===== config.mk =====
export PLATFORM = asap7
export DESIGN_NAME = sram_boot_loader
export DESIGN_NICKNAME = d
export VERILOG_FILES = /design/src/rtl/sram_boot_loader.sv
export SDC_FILE = /design/constraint.sdc
export NUM_CORES = 1
export LEC_CHECK = 0
export BUFFER_PORTS_ARGS = -buffer_cell BUFx2_ASAP7_75t_R
export CORE_MARGIN = 1
export CORE_UTILIZATION = 45
export CORNER = TC
export CTS_CLUSTER_DIAMETER = 10
export DETAILED_ROUTE_END_ITERATION = 6
export PLACE_DENSITY = 0.82
export SYNTH_ARGS = -nofsm -noshare
export SYNTH_HDL_FRONTEND = slang
export SYNTH_SLANG_ARGS = --single-unit

===== constraint.sdc =====
# times in ps, capacitances in fF
create_clock -name clk -period 420 [get_ports clk]
set_clock_uncertainty 10 [all_clocks]
set_input_delay 63 -clock clk [delete_from_list [all_inputs] [get_ports clk]]
set_output_delay 63 -clock clk [all_outputs]
set_load 5 [all_outputs]

===== src/rtl/sram_boot_loader.sv =====
// sram_boot_loader
// Streams a byte-wide boot image into two four-lane SRAMs (imem, then dmem)
// and holds the core in reset until the last byte has been written.
// Each memory lane is one byte of a little-endian 32-bit word; byte n of a
// memory's image lands in lane n%4 at word address n/4. Writes are registered,
// so every accepted byte reaches its SRAM lane one cycle after acceptance.
module sram_boot_loader #(
    parameter int WORDS = 512
) (
    input  logic            clk,
    input  logic            rst,
    input  logic            start,
    input  logic            rx_valid,
    input  logic [7:0]      rx_data,
    output logic            rx_ready,
    output logic [0:3]      CEN_imem,
    output logic [0:3]      GWEN_imem,
    output logic [0:3][7:0] WEN_imem,
    output logic [0:3][8:0] A_imem,
    output logic [0:3][7:0] D_imem,
    output logic [0:3]      CEN_dmem,
    output logic [0:3]      GWEN_dmem,
    output logic [0:3][7:0] WEN_dmem,
    output logic [0:3][8:0] A_dmem,
    output logic [0:3][7:0] D_dmem,
    output logic            core_rst,
    output logic            busy,
    output logic            done,
    output logic [7:0]      checksum
);

    typedef enum logic [1:0] {
        IDLE,
        LOAD_IMEM,
        LOAD_DMEM,
        DONE
    } state_e;

    localparam logic [8:0] LastAddr = 9'(WORDS - 1);

    state_e     state_q, state_d;
    logic [1:0] laneIdx_q, laneIdx_d;
    logic [8:0] wordAddr_q, wordAddr_d;
    logic [7:0] checksum_q, checksum_d;

    // Pending write: captured on the accepting edge, presented to the SRAM
    // pins during the following cycle.
    logic       wrValid_q, wrValid_d;
    logic       wrDmem_q, wrDmem_d;
    logic [1:0] wrLane_q, wrLane_d;
    logic [8:0] wrAddr_q, wrAddr_d;
    logic [7:0] wrData_q, wrData_d;

    logic loading;
    logic accept;

    assign loading  = (state_q == LOAD_IMEM) || (state_q == LOAD_DMEM);
    assign accept   = rx_valid && loading;
    assign rx_ready = loading;
    assign busy     = loading;
    assign done     = (state_q == DONE);
    assign checksum = checksum_q;

    // The core is released only once DONE is reached and the final dmem
    // write has drained; leaving DONE on start puts it straight back in reset.
    assign core_rst = !((state_q == DONE) && !wrValid_q);

    // State, stream position, checksum and pending-write registers.
    always_ff @(posedge clk or posedge rst) begin
        if (rst) begin
            state_q    <= IDLE;
            laneIdx_q  <= 2'd0;
            wordAddr_q <= 9'd0;
            checksum_q <= 8'd0;
            wrValid_q  <= 1'b0;
            wrDmem_q   <= 1'b0;
            wrLane_q   <= 2'd0;
            wrAddr_q   <= 9'd0;
            wrData_q   <= 8'd0;
        end else begin
            state_q    <= state_d;
            laneIdx_q  <= laneIdx_d;
            wordAddr_q <= wordAddr_d;
            checksum_q <= checksum_d;
            wrValid_q  <= wrValid_d;
            wrDmem_q   <= wrDmem_d;
            wrLane_q   <= wrLane_d;
            wrAddr_q   <= wrAddr_d;
            wrData_q   <= wrData_d;
        end
    end

    // Next-state logic: start arms a fresh load from IDLE/DONE, each accepted
    // byte advances lane/address, and the last word of each memory moves on.
    always_comb begin
        state_d    = state_q;
        laneIdx_d  = laneIdx_q;
        wordAddr_d = wordAddr_q;
        checksum_d = checksum_q;
        wrValid_d  = 1'b0;
        wrDmem_d   = (state_q == LOAD_DMEM);
        wrLane_d   = laneIdx_q;
        wrAddr_d   = wordAddr_q;
        wrData_d   = rx_data;

        case (state_q)
            IDLE, DONE: begin
                if (start) begin
                    state_d    = LOAD_IMEM;
                    laneIdx_d  = 2'd0;
                    wordAddr_d = 9'd0;
                    checksum_d = 8'd0;
                end
            end
            LOAD_IMEM, LOAD_DMEM: begin
                if (accept) begin
                    wrValid_d  = 1'b1;
                    checksum_d = checksum_q + rx_data;
                    if (laneIdx_q == 2'd3) begin
                        laneIdx_d = 2'd0;
                        if (wordAddr_q == LastAddr) begin
                            wordAddr_d = 9'd0;
                            state_d    = (state_q == LOAD_IMEM) ? LOAD_DMEM : DONE;
                        end else begin
                            wordAddr_d = wordAddr_q + 9'd1;
                        end
                    end else begin
                        laneIdx_d = laneIdx_q + 2'd1;
                    end
                end
            end
            default: begin
                state_d = IDLE;
            end
        endcase
    end

    // SRAM pin decode: every lane idles (disabled, all-ones enables, zero
    // address/data) except the single lane named by the pending write.
    always_comb begin
        CEN_imem  = 4'b1111;
        GWEN_imem = 4'b1111;
        WEN_imem  = {4{8'hFF}};
        A_imem    = '0;
        D_imem    = '0;
        CEN_dmem  = 4'b1111;
        GWEN_dmem = 4'b1111;
        WEN_dmem  = {4{8'hFF}};
        A_dmem    = '0;
        D_dmem    = '0;

        if (wrValid_q) begin
            if (wrDmem_q) begin
                CEN_dmem[wrLane_q]  = 1'b0;
                GWEN_dmem[wrLane_q] = 1'b0;
                WEN_dmem[wrLane_q]  = 8'h00;
                A_dmem[wrLane_q]    = wrAddr_q;
                D_dmem[wrLane_q]    = wrData_q;
            end else begin
                CEN_imem[wrLane_q]  = 1'b0;
                GWEN_imem[wrLane_q] = 1'b0;
                WEN_imem[wrLane_q]  = 8'h00;
                A_imem[wrLane_q]    = wrAddr_q;
                D_imem[wrLane_q]    = wrData_q;
            end
        end
    end

endmodule

==> impl_metrics.toml, run 1 <==
[die]
core_area_um2 = 106
die-height_um = 12.4
start_util = 0.458
die-area_um2 = 154
die_width_um = 12.4
placementRows = 38
pin_count = 240

[critical_path]
path_cells = "INVx1, OR4x1, BUFx6f, NOR2x1, BUFx2"
rr_worst_depth = 7
worst-path-stages = 5
crit_path_max_incr_delay_ps = 77
cp_num_buf_inv = 3
critPathTopFamily = "buffers and inverters"
cp_slowest_cell = "DFFASRHQNx1"
criticalPathCategory = "reg -> out"
end_kind = "output pin"
crit_fanout = 20
startpoint_type = "register"
crit_required_ps = 347
cp.arrival_ps = 326

[place]
place.gp.congestion = 0.553
dp.cells = 684
numPortBuffers = 239
place.detailed.hpwl_um = 1020

[grt]
grt_first_pass_wirelength_um = 1880
grt_pass1_vias = 3879
grt_usage = 0.0928
grt_max_degree = 43
grt_remaining_overflow = 0

[finish]
final_cells = 700
diodes = 0
area_delta_synth_final_pct = 32.6
drive_gt1_frac = 0.478
layout.nets = 636
fillers = 586

[sta]
fmax_mhz = 2510
rsz0062_at_grt = "false"
tightest_slew_ps = 127
hold_violations = 0
relSlewSlack = 0.602
fin_tns_setup_ps = 0
final.period_utilization = 0.950
slew_viol_final = 0
min_period_ps = 399
finalSetupViolCount = 0

[detailed_routing]
wl_m3_um = 566
drt-m2-wl_um = 415
drc_errors = 0
drt-initial-drc-count = 47
drt_wl_total_um = 1230
via_count = 4073
wl_per_cell_um = 1.76
antenna_left = 0
firstDrtPassIters = 3
routed.top_layer = "M5"
routed-wl-m4_um = 158
via_per_inst = 5.82

[synth]
yosys_warnings = 1
synthTopCellsByArea = "DFFASRHQNx1, NOR2x1, BUFx2, XNOR2x2, INVx1"
async_flop_share = 1.00
yosysTopAreaCellShare = 0.327
synth_ff_type = "DFFASRHQNx1"
synth-compound-area-share = 0.0713
synth_top_area_cell = "DFFASRHQNx1"
yosys.cell_types.count = 29
yosys.area_share.simple = 0.340
syn-mean-instance-area_um2 = 0.114
synthAdderAreaFrac = 0.0177
ys_seq_area_frac = 0.327
synth_xor_area_frac = 0.0431
synth_comb_area_leader = "simple AND/OR/NAND/NOR gates"
synth_area_um2 = 48.7
ys_ff_latch = 42
syn_inst = 426

[pwr]
seq_power_share = 0.350
p_int_mw = 0.283
ir_drop_v = 0.00369
power.leakage_nw = 58.3
p_total_mw = 0.575
pwr-share-clk = 0.097
p_per_area_nw_per_um2 = 8910
swShare = 0.508
pwr-share-comb = 0.553
power.switching_mw = 0.292

[clock_network]
cts_resized = 0
insertion_delay_ps = 55
cts_tree = "done"
cts_htree_levels = 2
clk_path_buf_depth = 2
hold_buffers = 7
cts_root_buf = "BUFx2"
path_clk_slew_ps = 39
cts_sinks = 42
cts_made_buffers = 5
post-cts-setup-buffer-count = 0

[job]
cap_violations = 0

[worst_hold_path]
whs_path_depth = 2
hold_path.class = "in -> reg"

[outcome]
status = "finished, final reports clean"
[worst paths after layout]
check | startpoint | endpoint | slack [ps]
setup / recovery | wrLane_q[0]$_DFF_PP0_ | A_imem[14] | 21
hold / removal | rx_data[7] | wrData_q[7]$_DFF_PP0_ | 13
setup reg to reg | state_q[1]$_DFFE_PP0P_ | state_q[1]$_DFFE_PP0P_ | 24
hold reg to reg | laneIdx_q[1]$_DFFE_PP0P_ | wrLane_q[1]$_DFF_PP0_ | 37
max in group asynchronous | rst | wordAddr_q[3]$_DFFE_PP0P_ | 332
min in group asynchronous | rst | wrData_q[2]$_DFF_PP0_ | 29
[sequential cells by signal (all words and copies together) (netlist names)]
name and count:
wordAddr_q 9, wrAddr_q 9, checksum 8, wrData_q 8, laneIdx_q 2, state_q 2
wrLane_q 2, wrDmem_q 1, wrValid_q 1
[layout by cell type (no fill, tap or decap)]
master         n
OR3x1          7
BUFx6f         5
OA21x2         1
INVx1         36
FAx1           1
OAI21x1        8
OR2x2          1
BUFx3          8
OA211x2        2
TIEHIx1       42
OR4x1          9
XNOR2x2       11
INVx3          2
AND3x1        10
OA222x2        1
XNOR2x1        1
AND2x2         8
INVx5          1
AO32x1         1
NOR2x1       137
DFFASRHQNx1   42
BUFx2        252
XOR2x2         1
OAI22x1        4
AO21x1         8
MAJx2          5
AOI21x1        3
OR5x1          2
AO22x1         1
NAND2x1       13
AO221x1        1
[synth_stat cells (2+ instances only)]
cell	instances
NOR2x1	137
BUFx2	109
DFFASRHQNx1	42
INVx1	36
NAND2x1	13
XNOR2x2	11
AND3x1	10
OR4x1	9
AND2x2	8
AO21x1	8
OAI21x1	8
OR3x1	7
MAJx2	5
OAI22x1	4
AOI21x1	3
OA211x2	2
OR5x1	2
[layer usage]
metal  up-vias  GRT usage
M5           0     0.0362
M1        1567          -
M6           0          0
M3         319      0.192
M7           -          0
M2        2066      0.188
M4         121     0.0384
[power groups by stage]
stage | clock network, mW | registers [mW] | logic, mW
after floorplan | 0 | 0.171 | 0.300
after global placement | 0 | 0.204 | 0.315
after detailed placement | 0 | 0.206 | 0.317
after CTS | 0.0571 | 0.202 | 0.320
after global routing | 0.0608 | 0.206 | 0.330
final | 0.0561 | 0.201 | 0.318
[cell families after synthesis]
logic type	after synthesis
buffers and inverters	147
adder cells (fa/ha/maj)	6
other	1
AO/OA/AOI/OAI	30
flip-flops	42
XOR/XNOR	13
AND/OR/NAND/NOR	187
[stage by stage]
step | area [µm²] | hold WS [ps] | utilization | setup WS [ps]
floorplan | 50.5 | 42.4 | - | 19.4
global placement | 63.4 | 44.0 | 0.596 | 31.2
detailed placement | 63.4 | 43.8 | 0.596 | 25.7
CTS | 64.5 | 1.24 | 0.606 | 19.3
global route | 64.6 | 9.00 | 0.607 | 5.89
finish | 64.6 | 13.2 | 0.607 | 21.1
[cell type report]
class                           count  area, µm²  share of cell area
Multi-Input combinational cell    236       23.0               0.356
Sequential cell                    42       15.9               0.247
Tap cell                           76       2.22              0.0343
Tie cell                           42       1.84              0.0284
Timing Repair Buffer              260       19.4               0.301
Inverter                           36       1.57              0.0244
Clock inverter                      3      0.248             0.00384
Clock buffer                        5      0.365             0.00564
Note: power is estimated with default switching activity, not from simulation.
==> inputs of run 2 (changes only) <==
--- a/config.mk
+++ b/config.mk
@@ -6,12 +6,13 @@
 export NUM_CORES = 1
 export LEC_CHECK = 0
 export BUFFER_PORTS_ARGS = -buffer_cell BUFx2_ASAP7_75t_R
+export CAP_MARGIN = 20
 export CORE_MARGIN = 1
-export CORE_UTILIZATION = 45
+export CORE_UTILIZATION = 42
 export CORNER = TC
 export CTS_CLUSTER_DIAMETER = 10
 export DETAILED_ROUTE_END_ITERATION = 6
-export PLACE_DENSITY = 0.82
+export PLACE_DENSITY = 0.78
 export SYNTH_ARGS = -nofsm -noshare
 export SYNTH_HDL_FRONTEND = slang
 export SYNTH_SLANG_ARGS = --single-unit
==> run 2 against run 1 <==
Sequential share of layout area barely moved. Cell area hardly changed. Cell count shrank 0.29%. Non-clock buffer count shrank 4. Routed wire length increased by 2.6%. Setup slack worse by 1.7 ps. Sequential power is essentially flat. Clock power grew 43%. Via count is 1.8% higher. Flip-flop and latch count is the same. Combinational power about the same. Die area is 6.0% higher.
==> impl_metrics.toml, run 2 (same netlist as run 1, synthesis figures left out) <==
[grt]
grt_remaining_overflow = 0
grt_usage = 0.0895
grt_pass1_vias = 3767
grt_max_degree = 43
grt_first_pass_wirelength_um = 1930

[critical_path]
end_kind = "output pin"
rr_worst_depth = 7
cp.arrival_ps = 328
criticalPathCategory = "reg -> out"
startpoint_type = "register"
cp-startpoint = "wrValid_q$_DFF_PP0_"
crit_required_ps = 347
worstReg2RegStart = "state_q[1]$_DFFE_PP0P_"
crit_fanout = 19

[pwr]
p_per_area_nw_per_um2 = 9290
p_total_mw = 0.601
ir_drop_v = 0.00308
power.leakage_nw = 58.5

[clock_network]
cts_tree = "done"
clk_path_buf_depth = 2
cts_sinks = 42
hold_buffers = 1
cts_made_buffers = 5
post-cts-setup-buffer-count = 0
path_clk_slew_ps = 24
insertion_delay_ps = 56
cts_htree_levels = 2
cts_root_buf = "BUFx4"
cts_resized = 0

[detailed_routing]
drt-m2-wl_um = 436
drc_errors = 0
via_count = 4148
firstDrtPassIters = 3
drt-initial-drc-count = 62
routed.top_layer = "M5"
wl_m3_um = 592
drt_wl_total_um = 1270
wl_per_cell_um = 1.81
routed-wl-m4_um = 154
via_per_inst = 5.94
antenna_left = 0

[sta]
rsz0062_at_grt = "false"
fmax_mhz = 2500
tightest_slew_ps = 136
slew_viol_final = 0
hold_violations = 0
fin_tns_setup_ps = 0
relSlewSlack = 0.576
finalSetupViolCount = 0
final.period_utilization = 0.954
min_period_ps = 401

[worst_hold_path]
hold_path.class = "in -> reg"
hold_path_startpoint = "rx_data[3]"
whs_path_depth = 1

[die]
die_width_um = 12.8
die-area_um2 = 163
placementRows = 39
core_area_um2 = 113
pin_count = 240
die-height_um = 12.8
start_util = 0.433

[finish]
final_cell_mix = "BUFx2, NOR2x1, DFFASRHQNx1, TIEHIx1, INVx1"
area_delta_synth_final_pct = 32.7
regArea_um2 = 15.9
fillers = 559
reg.largest.list = "wordAddr_q x9, wrAddr_q x9"
drive_gt1_frac = 0.474
layout.nets = 632
multi_input_area_um2 = 23.0
final_common_cell = "BUFx2"
diodes = 0

[outcome]
status = "finished, final reports clean"

[place]
place.gp.congestion = 0.537
numPortBuffers = 239
place.detailed.hpwl_um = 1040

[job]
cap_violations = 0
[run 2: cell types whose count changed in the layout (fill, tap and decap cells not counted), sizes merged]
cell	change
INV	-2
BUF	-2
[run 2: power by group]
group	leakage, nW	switching, mW	total [mW]	internal (mW)
combinational	50.0	0.195	0.316	0.122
sequential	7.19	0.0587	0.204	0.145
clock	1.29	0.0381	0.0805	0.0424
[run 2: worst max-delay path: stages (launching register included)]
cell         delay, ps
DFFASRHQNx1         91
OR4x1               85
BUFx6f              44
NOR2x1              14
BUFx2               30
[run 2: path summary, 6_finish.rpt]
kind | to | slack, ps
worst max-delay path | A_imem[14] | 19
worst min-delay path | wrData_q[3]$_DFF_PP0_ | 3
worst max register to register | state_q[1]$_DFFE_PP0P_ | 28
worst min register to register | wrLane_q[1]$_DFF_PP0_ | 45
max in group asynchronous | wrAddr_q[2]$_DFF_PP0_ | 330
min in group asynchronous | wrData_q[2]$_DFF_PP0_ | 30
[run 2: layout make-up]
class                      instances  area share
clock buffer                       7      0.0142
multi-input combinational        236       0.356
sequential                        42       0.246
tie                               42      0.0284
tap                               78      0.0352
timing repair buffer             256       0.295
inverter                          36      0.0244
clock inverter                     1     0.00113
[run 2: through the flow]
| step | cell area [µm²] | cells | utilization | hold WS, ps | worst slack (ps) |
|---|---|---|---|---|---|
| CTS | 64.5 | 696 | 0.573 | 0.121 | 19.1 |
| global route | 64.6 | 698 | 0.574 | 1.17 | 5.89 |
| detailed placement | 63.4 | 687 | 0.563 | 48.0 | 28.0 |
| floorplan | 50.5 | 467 | - | 42.4 | 19.4 |
| finish | 64.6 | 698 | 0.574 | 3.29 | 19.3 |
| global placement | 63.4 | 687 | 0.563 | 45.5 | 31.3 |
[run 2: metal layers]
| metal | vias to the layer above | track usage |
|---|---|---|
| M6 | 0 | 0 |
| M7 | - | 0 |
| M4 | 118 | 0.0306 |
| M3 | 360 | 0.181 |
| M2 | 2111 | 0.192 |
| M5 | 0 | 0.0344 |
| M1 | 1559 | - |
